[src/rtl/nibble_serial_adder_if.sv]
// nibble_serial_adder_if: operand/result bundle for nibble_serial_adder.
//   master: operand source / result consumer (drives start, A, B, Cin)
//   slave : the adder (drives busy, done, SUM, Cout and, with OVF_DETECT_EN, V)
//   start  request, sampled only while the adder is idle
//   A, B   WIDTH-bit operands, Cin carry-in (captured with start)
//   busy   high while an add is in flight or completing
//   done   one-cycle pulse, SUM/Cout (and V) valid
//   SUM    WIDTH-bit result, Cout final carry, V signed overflow (optional)
interface nibble_serial_adder_if #(
   parameter int unsigned WIDTH = 16
);
   logic             start;
   logic [WIDTH-1:0] A;
   logic [WIDTH-1:0] B;
   logic             Cin;
   logic             busy;
   logic             done;
   logic [WIDTH-1:0] SUM;
   logic             Cout;
`ifdef OVF_DETECT_EN
   logic             V;

   modport master (output start, A, B, Cin, input busy, done, SUM, Cout, V);
   modport slave  (input start, A, B, Cin, output busy, done, SUM, Cout, V);
`else
   modport master (output start, A, B, Cin, input busy, done, SUM, Cout);
   modport slave  (input start, A, B, Cin, output busy, done, SUM, Cout);
`endif
endinterface

[src/rtl/nibble_serial_adder.sv]
// nibble_serial_adder: multi-cycle WIDTH-bit adder that pushes one nibble per
// cycle through a 4-bit ripple slice built from four full-adder cells, carrying
// between nibbles through a registered carry.
// Ports:
//   clk  rising-edge clock
//   rst  asynchronous active-high reset
//   bus  nibble_serial_adder_if.slave (start/A/B/Cin in, busy/done/SUM/Cout out)
// Optional feature macro: OVF_DETECT_EN adds the signed-overflow output V.
// WIDTH must be a multiple of 4 and at least 4.
module nibble_serial_adder #(
   parameter int unsigned WIDTH = 16
) (
   input logic                   clk,
   input logic                   rst,
   nibble_serial_adder_if.slave  bus
);

   localparam int unsigned NIB  = WIDTH / 4;
   localparam int unsigned IDXW = (NIB > 1) ? $clog2(NIB) : 1;
   localparam logic [IDXW-1:0] LAST_IDX = IDXW'(NIB - 1);

   localparam logic [1:0] S_IDLE = 2'd0;
   localparam logic [1:0] S_RUN  = 2'd1;
   localparam logic [1:0] S_DONE = 2'd2;

   // Reject unsupported widths at elaboration
   generate
      if ((WIDTH < 4) || ((WIDTH % 4) != 0)) begin : g_width_check
         $error("nibble_serial_adder: WIDTH must be a multiple of 4 and >= 4");
      end
   endgenerate

   logic [1:0]       state_q, state_d;
   logic [WIDTH-1:0] opa_q, opa_d;
   logic [WIDTH-1:0] opb_q, opb_d;
   logic             carry_q, carry_d;
   logic [IDXW-1:0]  idx_q, idx_d;
   logic [WIDTH-1:0] sum_q, sum_d;
   logic             cout_q, cout_d;
   logic             busy_q, busy_d;
   logic             done_q, done_d;
`ifdef OVF_DETECT_EN
   logic             v_q, v_d;
`endif

   logic [3:0] nib_a;
   logic [3:0] nib_b;
   logic [3:0] nib_s;
   logic [4:0] c;

   // 4-bit ripple slice on the currently selected nibble; c[3] is the carry
   // into the nibble MSB, c[4] the carry out of it
   always_comb begin
      nib_a = opa_q[{idx_q, 2'b00} +: 4];
      nib_b = opb_q[{idx_q, 2'b00} +: 4];
      nib_s = '0;
      c     = '0;
      c[0]  = carry_q;
      for (int j = 0; j < 4; j++) begin
         nib_s[j]  = nib_a[j] ^ nib_b[j] ^ c[j];
         c[j+1]    = (nib_a[j] & nib_b[j]) | (nib_a[j] & c[j]) | (nib_b[j] & c[j]);
      end
   end

   // Next-state and next-output logic
   always_comb begin
      state_d = state_q;
      opa_d   = opa_q;
      opb_d   = opb_q;
      carry_d = carry_q;
      idx_d   = idx_q;
      sum_d   = sum_q;
      cout_d  = cout_q;
`ifdef OVF_DETECT_EN
      v_d     = v_q;
`endif
      case (state_q)
         S_IDLE: begin
            if (bus.start) begin
               opa_d   = bus.A;
               opb_d   = bus.B;
               carry_d = bus.Cin;
               idx_d   = '0;
`ifdef OVF_DETECT_EN
               v_d     = 1'b0;
`endif
               state_d = S_RUN;
            end
         end
         S_RUN: begin
            sum_d[{idx_q, 2'b00} +: 4] = nib_s;
            carry_d = c[4];
            if (idx_q == LAST_IDX) begin
               cout_d  = c[4];
`ifdef OVF_DETECT_EN
               v_d     = c[3] ^ c[4];
`endif
               idx_d   = '0;
               state_d = S_DONE;
            end else begin
               idx_d = idx_q + 1'b1;
            end
         end
         S_DONE: begin
            state_d = S_IDLE;
         end
         default: begin
            state_d = S_IDLE;
         end
      endcase
      busy_d = (state_d != S_IDLE);
      done_d = (state_d == S_DONE);
   end

   // State and datapath registers
   always_ff @(posedge clk or posedge rst) begin
      if (rst) begin
         state_q <= S_IDLE;
         opa_q   <= '0;
         opb_q   <= '0;
         carry_q <= 1'b0;
         idx_q   <= '0;
         sum_q   <= '0;
         cout_q  <= 1'b0;
         busy_q  <= 1'b0;
         done_q  <= 1'b0;
`ifdef OVF_DETECT_EN
         v_q     <= 1'b0;
`endif
      end else begin
         state_q <= state_d;
         opa_q   <= opa_d;
         opb_q   <= opb_d;
         carry_q <= carry_d;
         idx_q   <= idx_d;
         sum_q   <= sum_d;
         cout_q  <= cout_d;
         busy_q  <= busy_d;
         done_q  <= done_d;
`ifdef OVF_DETECT_EN
         v_q     <= v_d;
`endif
      end
   end

   assign bus.busy = busy_q;
   assign bus.done = done_q;
   assign bus.SUM  = sum_q;
   assign bus.Cout = cout_q;
`ifdef OVF_DETECT_EN
   assign bus.V    = v_q;
`endif

endmodule

[src/flat_wrapper.sv]
// flat-port wrapper written by rule: the top's interface ports become plain ports
module nibble_serial_adder_flat 
#(
   parameter int unsigned WIDTH = 16
)
  (clk, rst, bus_start, bus_A, bus_B, bus_Cin, bus_busy, bus_done, bus_SUM, bus_Cout);
  nibble_serial_adder_if #(.WIDTH(WIDTH)) bus_i ();
  input logic clk;
  input logic rst;
  input wire logic [$bits(bus_i.start)-1:0] bus_start;
  input wire logic [$bits(bus_i.A)-1:0] bus_A;
  input wire logic [$bits(bus_i.B)-1:0] bus_B;
  input wire logic [$bits(bus_i.Cin)-1:0] bus_Cin;
  output wire logic [$bits(bus_i.busy)-1:0] bus_busy;
  output wire logic [$bits(bus_i.done)-1:0] bus_done;
  output wire logic [$bits(bus_i.SUM)-1:0] bus_SUM;
  output wire logic [$bits(bus_i.Cout)-1:0] bus_Cout;
  assign bus_i.start = bus_start;
  assign bus_i.A = bus_A;
  assign bus_i.B = bus_B;
  assign bus_i.Cin = bus_Cin;
  assign bus_busy = bus_i.busy;
  assign bus_done = bus_i.done;
  assign bus_SUM = bus_i.SUM;
  assign bus_Cout = bus_i.Cout;
  nibble_serial_adder #(.WIDTH(WIDTH)) u_core (.clk(clk), .rst(rst), .bus(bus_i));
endmodule
[config.mk]
export PLATFORM = asap7
export DESIGN_NAME = nibble_serial_adder_flat
export DESIGN_NICKNAME = d
export VERILOG_FILES = /design/src/rtl/nibble_serial_adder_if.sv /design/src/rtl/nibble_serial_adder.sv /design/src/flat_wrapper.sv
export SDC_FILE = /design/constraint.sdc
export NUM_CORES = 1
export LEC_CHECK = 0
export BUFFER_PORTS_ARGS = -buffer_cell BUFx2_ASAP7_75t_R
export CORE_MARGIN = 0.75
export CORE_UTILIZATION = 57
export CORNER = WC
export DETAILED_ROUTE_END_ITERATION = 7
export PLACE_DENSITY_LB_ADDON = 0.25
export SYNTH_ARGS = -nofsm -noshare
export SYNTH_HDL_FRONTEND = slang
export SYNTH_SLANG_ARGS = --single-unit
[constraint.sdc]
# times in ps, capacitances in fF
create_clock -name clk -period 741 [get_ports clk]
set_input_delay 148.2 -clock clk [delete_from_list [all_inputs] [get_ports clk]]
set_output_delay 148.2 -clock clk [all_outputs]
set_load 2 [all_outputs]
Word-level counts from Yosys, hierarchy flattened
Cells that the tools add are included.

Reduce and logical (&&, ||, !) cells: 6. Muxes and demuxes: 9. Equal/unequal tests: 4. Add/sub/neg operators: 2. Bitwise logic cells: 28. Shifts and indexed selects: 4.

Operators with widths (count): 16-bit by 5-bit variable part select with 4-bit output (2); 16-bit bitwise mux (1); 4-bit by 6-bit variable shift with 16-bit output, first input constant (1); 4-bit by 6-bit variable part select with 16-bit output (1); 1-bit bitwise AND (12); 2-bit 2-to-1 mux (4); 1-bit bitwise OR (8); 2-bit case mux with 2 select lines (2); 1-bit XOR (8); 4-bit negator with 6-bit output (1); 2-bit AND reduction (3); 2-bit == test, second input constant (2); 2-bit nonzero test (2); 2-bit by 1-bit adder with 2-bit output, second input constant (1); 2-bit by 1-bit == test with 1-bit output, second input constant (1); 2-bit logical NOT (1); 2-bit != test, second input constant (1); 1-bit case mux with 2 select lines (1); 1-bit 2-to-1 mux (1).

Bits of input ports: 36. Logic and storage cells: 62. Output and inout bits: 19. Flip-flop bits (word level): 56.

Longest topological paths before layout
Gate-level depths: netlist of run 1.

Word-level depth: 14. Gate-level depth with buffers: 11. Depth with buffers taken out: 9.

Worst setup path before layout of run 1
No wires, ideal clock.

Path kind: reg-to-reg. From: reg u_core.idx_q[0]. To: reg u_core.sum_q[11] (netlist: u_core.bus.SUM[11]). Cell stages (with the launch flop): 11. Period minus slack after synthesis: 646.0 ps. Arrival time: 611.2 ps. Slack: 95.0 ps. Required time: 706.2 ps. Buffers on the path: 2. Setup time: 34.8 ps. Cell sequence: DFFASRHQNx1 -> BUFx6f -> BUFx2 -> OA211x2 -> AO21x1 -> FAx1 -> FAx1 -> FAx1 -> FAx1 -> AND5x1 -> AO21x1.

Longest elaborated chain between the ends: 13. Elaborated cells on any way between the ends: 29. Those cells by class: add/sub (1); shift (4); mux (1); bitwise (23).

Ends and longest elaborated chain: start: declaration (line nibble_serial_adder.sv:37) `logic [IDXW-1:0] idx_q, idx_d;`; start signal: assignment (line nibble_serial_adder.sv:135) `idx_q <= idx_d;`; 16-bit by 5-bit variable part select with 4-bit output, on equally long branches (line nibble_serial_adder.sv:54, nibble_serial_adder.sv:55); 1-bit bitwise AND (line nibble_serial_adder.sv:61) `c[j+1] = (nib_a[j] & nib_b[j]) | (nib_a[j] & c[j]) | (nib_b[j] & c[j]);`; 1-bit bitwise OR (2 in a row) (line nibble_serial_adder.sv:61); 1-bit bitwise AND (line nibble_serial_adder.sv:61); 1-bit bitwise OR (2 in a row) (line nibble_serial_adder.sv:61); 1-bit bitwise AND (line nibble_serial_adder.sv:61); 1-bit bitwise OR (2 in a row) (line nibble_serial_adder.sv:61); 1-bit XOR (line nibble_serial_adder.sv:60) `nib_s[j] = nib_a[j] ^ nib_b[j] ^ c[j];`; 4-bit by 6-bit variable part select with 16-bit output (line nibble_serial_adder.sv:91) `sum_d[{idx_q, 2'b00} +: 4] = nib_s;`; 16-bit bitwise mux * (line nibble_serial_adder.sv:91); end signal: assignment (line nibble_serial_adder.sv:136) `sum_q <= sum_d;`; end: declaration (line nibble_serial_adder.sv:38) `logic [WIDTH-1:0] sum_q, sum_d;`.

Mark *: on every way between the ends. The rest lies on a longest branch, timed or not. A chain may end at the register's enable or synchronous reset.

Worst setup path after layout of run 1
Ends and elaborated chain as after synthesis.

==> impl_summary.md, run 1 <==
Synth
Counting distinct cell types in the post-synthesis netlist gives 29. In the synthesized netlist the dominant register cell turns out to be DFFASRHQNx1_ASAP7_75t_R. Summed over all instances, the cell type with the most area after synthesis is DFFASRHQNx1_ASAP7_75t_R. In this run the mean area of a mapped cell was 0.154 um2. The cell count after synthesis came out at 270. Sorting the synthesized cells by how often they occur yields DFFASRHQNx1_ASAP7_75t_R (55), NAND2x1_ASAP7_75t_R (45), INVx1_ASAP7_75t_R (35). Yosys instantiated no cell more often than DFFASRHQNx1_ASAP7_75t_R.

For this run, the number of Yosys warnings is 1. The proportion of synthesized flip-flops having asynchronous set or reset is 100%. The top cell type by area accounts for 50.1% of the synthesized area.

Sorting the synthesized cells by area gives the leading types as DFFASRHQNx1_ASAP7_75t_R (50%), NAND2x1_ASAP7_75t_R (9.5%), OA21x2_ASAP7_75t_R (8.1%), INVx1_ASAP7_75t_R (3.7%), OA211x2_ASAP7_75t_R (3.4%). The sequential area share after synthesis is about half. The flip-flop and latch count after synthesis is between 50 and 60.

The cell area after synthesis is between 40 and 50 um2.

Cells and area
At the end of the flow, the number of nets in the layout was 416. The non-filler instance count after layout is 437. Compared with the post-synthesis result, the final layout area differs by 16.3%.

The layout cell share with drive strength beyond 1 is 34.4%. Once layout is complete, the utilization of the core stands at 67.8%. 0 antenna diodes ended up in the layout.

STA
On the final layout, the worst clock skew is 9.58 ps. The slew at the pin with the worst max-slew slack is 189 ps. Setup violations remaining at the end of the flow were counted as 0.

For the final routed database, the setup TNS stands at 0 ps. Setup repair after global routing left no endpoint under its margin. Dividing the final minimum period by the clock period gives a little over nine tenths.

The count of final max-slew check failures is 0. Derived from the worst setup path, the maximum achievable clock frequency is 1.42 GHz. In this run the tightest slew margin relative to its limit is 41.0%.

The number of hold violations in the final report came to 0. The final period demand of the worst path is slightly above 700 ps.

Route
Across all layers, the routed design uses 2663 vias. The first-pass detailed-route iteration total is 3. The detailed router finished its first iteration with 49 violations. Dividing the detail-routed wire length by the instance count gives 1.51 um. The remaining number of nets flagged by the antenna check after routing is 0. The total wire length is 661 um. The mean number of vias per cell is 6.09.

The DRC violation count after routing is 0.

Job
The tool flagged a number of max-cap violations equal to 0.

Place
The final weighted congestion of routability-driven global placement is 0.553. The placed instance count is around 430. The post-detailed-placement half-perimeter wirelength is approximately 520 um. During placement, the flow inserted port buffers numbering 54.

Pwr
Power spread over the standard cell area amounts to a little over 8000 nW/um2. The switching portion of total power is 40.7%. The net switching component of the power is 0.000164 W.

VDD sags by at most around 2.3 mV. The post-layout total power is 0.000402 W. Per report_power, the clock group accounts for 6.2% of the total. The analysis attributes to cell leakage a power of approximately 390 nW. The combinational group share of total power is 56.6%. The power share of the sequential group is around 37%. The internal power contribution is 0.000238 W.

Clocking
The number of hold buffers added after CTS is 0. After clock tree synthesis, the setup repair step added 0 buffers. The clock tree from TritonCTS is built. Clock-pin slew was measured on the worst setup and hold paths at about 64 ps. The CTS buffer count is 5. The depth of the CTS H-tree is 2.

The clock insertion delay at the later pin of the skew report is around 85 ps. The root buffer cell is BUFx2_ASAP7_75t_R. The count of instances resized after the clock tree is built is 0.

The longest clock path from root to sink contains 2 buffers. The CTS sink count is 55.

Worst setup path
The logic depth of the worst register-to-register path is 9. The critical path required time is 799 ps. For flop-to-flop paths, the worst setup slack is 35 ps. The launch point of the worst reg-to-reg path is u_core.idx_q[0]. The critical path in this run is classified as reg -> reg. Data arrives at the worst endpoint at around 760 ps. Tracing the worst setup path back leads to its startpoint at u_core.idx_q[0].

The kind of capture point of the worst setup path is a flop. In this run the worst setup path terminates at u_core.bus.SUM[11]. The type of element launching the critical path is a flop. The critical-path maximum fanout is 19. In this run the critical register-to-register path is captured at u_core.bus.SUM[11].

Global route
The total routing resource utilization after global routing is 8.55%. The overflow left after global routing is 0. The via count of the first global-routing pass is 2439. The maximum number of pins on one net before global-route repair is 48.

The first-pass GRT wire length is ~1.1 mm.

Outcome
The flow ran to the end, and the final reports show no timing, DRC or antenna violations.

Floorplan
The core region is 71.4 um2. The initial utilization of the core area, before any placement, comes to about three fifths. The floorplan has 31 rows. The die height is between 10 and 15 um. 55 I/O pins were placed. The die is 10.0 um wide. The die area is 101 um2.

Min path
The min-delay analysis places its worst path in the category reg -> reg.
registers in the layout, summed over array words and instances, names as in the netlist:
signal,count
u_core.bus.Cout,1
u_core.bus.SUM,16
u_core.bus.busy,1
u_core.bus.done,1
u_core.carry_q,1
u_core.idx_q,2
u_core.opa_q,16
u_core.opb_q,16
u_core.state_q,1
worst min-delay path by stage:
stage | from | cells past startpoint | slack, ps | to
2_1_floorplan | u_core.bus.SUM[4] | 1 | 81 | u_core.bus.SUM[4]
3_3_place_gp | u_core.bus.SUM[14] | 1 | 84 | u_core.bus.SUM[14]
3_5_place_dp | u_core.bus.SUM[10] | 1 | 85 | u_core.bus.SUM[10]
4_1_cts | bus_A[7] | 2 | 81 | u_core.opa_q[7]
5_1_grt | bus_A[3] | 2 | 74 | u_core.opa_q[3]
6_report | u_core.bus.SUM[4] | 1 | 81 | u_core.bus.SUM[4]
routing by layer:
layer / GRT usage (%) / vias up / routed length (um)
M1: - / 1025 / -
M2: 20.1 / 1461 / 249
M3: 16.6 / 147 / 331
M4: 2.62 / 30 / 51
M5: 2.77 / 0 / 28
M6: 0 / 0 / 0
M7: 0 / - / 0
area by class of cell:
| type | count | area (um2) |
|---|---|---|
| clock buffers | 6 | 0.437 |
| tie cells | 55 | 2.41 |
| multi-input cells | 159 | 16.6 |
| repair buffers | 62 | 4.61 |
| inverters | 38 | 1.72 |
| well taps | 62 | 1.81 |
| fillers | 431 | 23.0 |
| flip-flops and latches | 55 | 20.8 |
stage by stage:
stage	hold WS [ps]	instance area, um2	setup WS [ps]
after floorplan	80.9	44.0	95.0
after global placement	84.4	48.0	63.6
after detailed placement	85.0	48.0	50.5
after CTS	80.6	48.4	40.5
after global routing	73.7	48.4	15.8
final	81.1	48.4	34.8
kinds of logic after synthesis:
family,Yosys count,share of synthesized area [%]
simple gates,80,19.0
compound gates,75,18.9
buf+inv,55,9.98
flops,55,50.1
fa+ha+maj,4,1.96
other cells,1,0.105
critical path: stages, from the launching register on:
cell                     delay [ps]
DFFASRHQNx1_ASAP7_75t_R         165
BUFx3_ASAP7_75t_R                89
NAND2x1_ASAP7_75t_R              21
OA211x2_ASAP7_75t_R              62
NOR2x2_ASAP7_75t_R               20
FAx1_ASAP7_75t_R                 36
FAx1_ASAP7_75t_R                 54
FAx1_ASAP7_75t_R                127
AND5x1_ASAP7_75t_R               76
AO21x1_ASAP7_75t_R               26
placed cells by master (no fill, tap or decap):
master	synthesis	routed
NOR2x2_ASAP7_75t_R	4	4
AND2x2_ASAP7_75t_R	1	1
NOR2x1_ASAP7_75t_R	2	2
FAx1_ASAP7_75t_R	4	4
OAI21x1_ASAP7_75t_R	5	5
NOR3x2_ASAP7_75t_R	1	1
INVx2_ASAP7_75t_R	3	4
TIEHIx1_ASAP7_75t_R	1	55
NAND2x2_ASAP7_75t_R	1	1
INVx1_ASAP7_75t_R	35	34
AO221x1_ASAP7_75t_R	1	1
BUFx3_ASAP7_75t_R	3	1
AND4x1_ASAP7_75t_R	4	4
AO22x1_ASAP7_75t_R	1	1
NAND3x2_ASAP7_75t_R	1	1
AOI21x1_ASAP7_75t_R	8	8
BUFx2_ASAP7_75t_R	4	66
BUFx6f_ASAP7_75t_R	5	1
OR4x1_ASAP7_75t_R	2	2
AO21x1_ASAP7_75t_R	15	15
AND5x1_ASAP7_75t_R	4	4
OR2x2_ASAP7_75t_R	4	4
DFFASRHQNx1_ASAP7_75t_R	55	55
NAND2x1_ASAP7_75t_R	45	45
OA211x2_ASAP7_75t_R	12	12
OA21x2_ASAP7_75t_R	33	33
AND3x1_ASAP7_75t_R	11	11
power by group through the flow:
stage / Clock, W / Combinational [W] / Sequential (W)
3_3_place_gp: 0 / 0.000225 / 0.000151
6_report: 0.0000251 / 0.000228 / 0.000149
3_5_place_dp: 0 / 0.000228 / 0.000152
2_1_floorplan: 0 / 0.000211 / 0.000144
4_1_cts: 0.0000257 / 0.000228 / 0.000150
5_1_grt: 0.0000276 / 0.000240 / 0.000152
No activity file was read; power rests on OpenSTA's default activity.
==> run 2: changes to the inputs <==
- CORE_MARGIN: 0.75 -> 1
- SLEW_MARGIN: unset -> 10
==> run 2 against run 1 <==
  * Die area increased by 10%
  * Maximum frequency up 0.91%
  * Wire length increased by 3.9%
  * Total power is 3.5% higher
  * Cell count is 0.46% higher
  * Critical path type unchanged
  * Sequential power hardly changed
  * Sequential share of layout area decreased by 0.46 points
  * Largest power group unchanged
  * Via count up 0.11%
  * Largest cell class unchanged
  * Critical endpoint unchanged
  * Clock power is 56% higher
  * Sequential cell count is the same
  * First-iteration DRC count up 110%
==> impl_summary.md, run 2 (synthesis results as in run 1) <==
Clocking
Counting along the longest clock path gives a buffer depth of 2. Counting the buffers created by CTS gives 5. Counting every sink on the clock net gives 55.

The number of hold buffers added after CTS is 0. The clock tree from TritonCTS is built. The clock slew seen by the registers of the worst setup and hold paths is 72 ps.

The later pin in the worst-skew pair is clocked with a latency of 87 ps. After clock tree synthesis, the repair step resized 0 gates. The number of buffers inserted by post-CTS setup repair is 0.

The H-tree was split into 2 levels. In this run the clock root is driven by a BUFx2_ASAP7_75t_R.

Route
Dividing the detail-routed via count by the number of cells gives 6.07. The number of vias in the routed layout is 2666. The per-cell routed wire length is approximately 1.6 um. The DRC violation count after routing is 0. The initial detailed-routing violation count is ~100. The first-pass detailed-route iteration total is 4.

The total wire length is 687 um. In this run the remaining antenna-violating nets after routing total 0.

Worst setup path
The logic depth of the worst register-to-register path is 9. Data on the critical path arrives at its endpoint at 760 ps. Of all nets on the critical path, the largest fanout is 15. The critical path required time is roughly 800 ps. The type of element launching the critical path is a flop. The worst setup path is captured at a flop. The type of the setup path with the least slack is reg -> reg.

STA
The worst hold slack is 79.7 ps. The remaining max-slew budget at the tightest pin is 32.8%. Setup repair after global routing left no endpoint under its margin.

The count of final max-slew check failures is 0. The number of hold violations in the final report is 0. The sum of negative setup slack is 0 ps. The final period demand of the worst path is 700 ps. Static timing analysis puts the maximum clock frequency at between 1 and 1.5 GHz.

The slew at the pin with the worst max-slew slack is 215 ps. Setup violations remaining at the end of the flow were counted as 0. The worst-case clock skew is about 11 ps. The share of the clock period used by the worst path after layout is 94.4%.

Global route
The overflow left after global routing is 0. The maximum number of pins on one net before global-route repair is 38. Global routing used 16.1% of the available M3 tracks. The layer with the highest usage is M2. The via count of the first global-routing pass is 2567.

The global-route track usage on M2 is 17.5%. The first-pass GRT wire length is 1.15 mm. Global routing consumed, on the M4 layer, 2.96% of the routing resources.

The total routing resource utilization after global routing is 8.04%.

Place
Routability-driven placement finished with a final weighted congestion of 0.542. After detailed placement, the total cell area comes to 48.0 um2. The wire-length estimate of the detail-placed layout is approximately 530 um. Input and output buffers added on the ports amount to 54.

Floorplan
After floorplanning, the core was sized to cover 71.0 um2. The floorplan has 31 rows. From left edge to right edge, the die measures between 10 and 15 um. Once the floorplan was initialized, standard cells occupied ~59% of the core. The die covers approximately 110 um2. The top-level port count is 55. The die is 10.5 um tall.

Pwr
Dividing total power by cell area gives a power density of 8500 nW/um2. In this run the static leakage power is 403 nW. The peak supply drop is 2.59 mV. Total power for the finished layout comes to 0.000416 W.

Cells and area
The layout cell share with drive strength beyond 1 is 34.7%. The number of filler cells placed in the layout is 378. The most frequent standard cell in the layout excluding fill and tap cells is BUFx2_ASAP7_75t_R. Leaving out fill and tap cells, the most frequent cells in the layout are BUFx2_ASAP7_75t_R (66), DFFASRHQNx1_ASAP7_75t_R (55), TIEHIx1_ASAP7_75t_R (55), NAND2x1_ASAP7_75t_R (45), INVx1_ASAP7_75t_R (34). The final design instance area without fill is 48.9 um2.

The share of the core filled with cells in the final layout is 69.0%. The layout net count is 416. The count of inserted antenna diode cells is 0. From synthesis to final layout, the design area changed by 17.5%.

Job
Max-cap violations in this run came to 0.

Min path
The tightest min-delay check is of the in -> reg type. Along the worst hold path, the cell count comes to 2.

Outcome
The flow ran to the end, and the final reports show no timing, DRC or antenna violations.
==> run 2: cell count changes in the layout (fill, tap and decap cells not counted), sizes merged <==
| cell | before | now |
|---|---|---|
| BUF | 68 | 70 |
==> run 2: worst paths after layout <==
path / start / endpoint / slack [ps]
worst max register to register: u_core.idx_q[1] / u_core.bus.SUM[11] / 41
worst max-delay path: u_core.idx_q[1] / u_core.bus.SUM[11] / 41
max in group asynchronous: rst / u_core.bus.SUM[11] / 451
min in group asynchronous: rst / u_core.bus.SUM[9] / 99
worst min-delay path: bus_A[13] / u_core.opa_q[13] / 80
worst min register to register: u_core.bus.SUM[14] / u_core.bus.SUM[14] / 81
==> run 2: where the power goes <==
group          internal, W  leakage, nW  switching, W
Combinational     0.000109          242      0.000118
Sequential        0.000122          144     0.0000268
Clock            0.0000188         17.4     0.0000203
Total             0.000250          403      0.000166
==> run 2: stage by stage <==
stage / cells / setup slack [ps]
after detailed placement: 431 / 63.9
after global routing: 439 / 18.7
after floorplan: 324 / 95.0
after CTS: 439 / 47.7
final: 439 / 41.1
after global placement: 431 / 85.6
==> run 2: final cells by class <==
cell class	instances	area [um2]	share of cell area [%]
Tie cell	55	2.41	4.92
Sequential cell	55	20.8	42.6
Multi-Input combinational cell	159	16.6	33.9
Clock buffer	8	0.977	2.00
Tap cell	62	1.81	3.69
Inverter	38	1.72	3.52
Timing Repair Buffer	62	4.59	9.38
==> run 2: worst max-delay path: stages (launching register included) <==
cell                     delay (ps)
DFFASRHQNx1_ASAP7_75t_R         103
INVx1_ASAP7_75t_R                58
OA211x2_ASAP7_75t_R              85
AO21x1_ASAP7_75t_R               43
FAx1_ASAP7_75t_R                 52
FAx1_ASAP7_75t_R                 47
FAx1_ASAP7_75t_R                 53
FAx1_ASAP7_75t_R                128
AND5x1_ASAP7_75t_R               76
AO21x1_ASAP7_75t_R               27
==> run 2: layer usage <==
metal	wire (um)	vias to the layer above
M7	0	-
M6	0	0
M5	31	0
M4	60	35
M3	341	149
M2	254	1455
M1	-	1027
==> run 3: changes to the inputs <==
- CORE_UTILIZATION: 57 -> 51
- clock period: 741 -> 640 ps (I/O delays scaled with it)
==> run 3 against run 2 <==
  * Maximum frequency grew 8.3%
  * Worst hold slack lost 19 ps
  * Sequential share of layout area shrank 0.43 points
  * Register-to-register slack lost 48 ps
  * Cell count grew 2.3%
  * Combinational power grew 25%
  * The flow now finishes with violations (negative setup slack)
==> impl_summary.md, run 3 (synthesis results as in run 1) <==
Outcome
The run finished, with violations left. The checks that failed: negative setup slack.

Place
The final weighted congestion of routability-driven global placement is 0.562. The post-detailed-placement half-perimeter wirelength is ~550 um. The count of buffers added on input and output ports is 54.

Timing analysis after detailed placement gives a worst setup slack of -21.3 ps.

Cells and area
The most frequent standard cell in the layout excluding fill and tap cells is BUFx2_ASAP7_75t_R. The layout cell share with drive strength beyond 1 is 35.8%. Registers take between 20 and 25 um2. In the layout the commonest cells are BUFx2_ASAP7_75t_R (68), DFFASRHQNx1_ASAP7_75t_R (55), TIEHIx1_ASAP7_75t_R (55), NAND2x1_ASAP7_75t_R (45), INVx1_ASAP7_75t_R (34). The count of inserted antenna diode cells is 0.

The net count of the finished layout is 422. The multi-input combinational cells in the finished layout cover a total of between 15 and 20 um2. After filler insertion, the fill cell instance count of the layout stands at 457. The area growth from synthesis to layout is 18.7%.

Floorplan
During I/O placement, the number of pins put on the boundary was 55. The horizontal die dimension is between 10 and 15 um. The floorplan step defined a die boundary enclosing 122 um2. The floorplan step set the die height to approximately 11 um. The total area inside the core boundary comes to about 80 um2.

The effective utilization at floorplan is 52.1%. The floorplan has 33 rows.

Clocking
CTS saw 55 sinks. Clock tree synthesis selected as its root buffer the cell BUFx2_ASAP7_75t_R. The count of instances resized after the clock tree is built is 0. After clock tree synthesis, the clock-pin slew on the worst setup and hold paths is 71 ps. Clock tree synthesis inserted a total of 5 buffers. Buffers inserted to repair hold after CTS numbered 0.

The clock insertion delay at the later pin of the skew report is 86 ps. The clock tree from TritonCTS is built. The deepest clock path buffer count is 2. The depth of the CTS H-tree is 2.

Job
Max-cap violations in this run came to 0.

Worst setup path
The type of the setup path with the least slack is reg -> reg. The arrival time of data at the critical path endpoint is 708 ps. The critical-path maximum fanout is 10. The type of element launching the critical path is a flop. The kind of capture point of the worst setup path is a flop. STA puts the critical path data required time at 701 ps.

Pwr
Of the total power, combinational logic draws 57.7%. Of the total power, the share spent switching nets is between 30% and 40%. The power per standard cell area is 10000 nW/um2. The power share of the sequential group is between 30 and 40%.

The clock network fraction of design power is just under 8%. The peak supply drop is just over 3 mV. For this design the total switching power over the nets is about 0.00020 W. In this run the static leakage power is roughly 410 nW. The internal power contribution is just under 0.0003 W.

Global route
The via count of the first global-routing pass is 2652. Global routing used 7.54% of the available tracks. Entering global routing, the biggest net connects 37 pins. The first-pass GRT wire length is between 1 and 1.5 mm. The total overflow left after global routing is 0.

STA
Setup repair after global routing could not meet its margin everywhere. The count of final max-slew check failures came to 0. Setup violations remaining at the end of the flow were counted as 1. The sum of negative setup slack is -6.45 ps.

At the pin with the least slew margin, the transition time is 246 ps. Timing would allow up to 1.55 GHz. Measured against its own limit, the worst slew margin works out to 23.0%. The number of hold violations in the final report came to 0.

Clock skew on the completed layout was measured at between 9 and 10 ps. Dividing the final minimum period by the clock period gives 101%. The final worst setup slack is -6.45 ps. The worst hold slack is 61.0 ps. The final period demand of the worst path is 646 ps.

Route
After the first detailed-routing iteration, the DRC count stood at 123. The DRC violation count after routing is 0. The mean number of vias per cell is 6.02. The detail route stage leaves a number of antenna-violating nets equal to 0. The number of vias in the routed layout is 2702. After detailed routing, the total wire length is 718 um. The per-cell routed wire length is 1.60 um. The first TritonRoute pass finished after 4 iterations.

Min path
The worst hold path belongs to the class in -> reg.
==> run 3: path summary, 6_finish.rpt <==
path                                   start            endpoint  slack [ps]  cells after the start
min                                 bus_B[0]     u_core.opb_q[0]          61                      2
max                          u_core.idx_q[0]  u_core.bus.SUM[11]          -6                     11
max reg2reg                  u_core.idx_q[0]  u_core.bus.SUM[11]          -6                     11
max in group asynchronous                rst    u_core.opa_q[10]         390                      3
min in group asynchronous                rst  u_core.bus.SUM[10]          91                      2
min reg2reg                u_core.bus.SUM[4]   u_core.bus.SUM[4]          81                      1
==> run 3: metrics by stage <==
stage | cell area [um2] | total power (W) | util, % | cells
final | 49.4 | 0.000495 | 61.9 | 449
after global routing | 49.4 | 0.000516 | 61.9 | 449
after CTS | 49.4 | 0.000489 | 61.8 | 448
after detailed placement | 48.4 | 0.000444 | 60.6 | 438
after global placement | 48.4 | 0.000440 | 60.6 | 438
after floorplan | 44.2 | 0.000414 | - | 324
==> run 3: critical path: stages (launching register included) <==
cell and delay (ps):
DFFASRHQNx1_ASAP7_75t_R 107, BUFx6f_ASAP7_75t_R 39, NAND2x1_ASAP7_75t_R 13, OA211x2_ASAP7_75t_R 52, AO21x1_ASAP7_75t_R 42, FAx1_ASAP7_75t_R 48, FAx1_ASAP7_75t_R 49, FAx1_ASAP7_75t_R 58
FAx1_ASAP7_75t_R 85, BUFx3_ASAP7_75t_R 43, AND5x1_ASAP7_75t_R 60, AO21x1_ASAP7_75t_R 26
==> run 3: area by class of cell <==
| class | count | area share, % |
|---|---|---|
| Sequential cell | 55 | 42.2 |
| Multi-Input combinational cell | 159 | 33.6 |
| Timing Repair Buffer | 68 | 10.4 |
| Tie cell | 55 | 4.87 |
| Tap cell | 66 | 3.89 |
| Inverter | 38 | 3.48 |
| Clock buffer | 8 | 1.59 |
==> run 3: repair_timing <==
action | 4_1_cts | 5_1_grt
endpoints found under the setup margin | 4 | 5
pin swaps | 2 | 1
setup buffers | 2 | 1
==> run 3: routing by layer <==
layer	routed length, um	global-route usage, %	vias to the layer above	part of all wire (%)
M1	-	-	1039	-
M2	261	16.8	1471	36
M3	348	14.9	160	48
M4	75	2.76	32	10
M5	33	2.59	0	4.6
M6	0	0	0	0
M7	0	0	-	0
==> run 3: power groups by stage <==
stage / Clock [W] / Combinational, W / Sequential [W]
finish: 0.0000392 / 0.000286 / 0.000170
global route: 0.0000416 / 0.000301 / 0.000173
CTS: 0.0000393 / 0.000279 / 0.000171
detailed placement: 0 / 0.000271 / 0.000173
global placement: 0 / 0.000267 / 0.000173
floorplan: 0 / 0.000248 / 0.000166
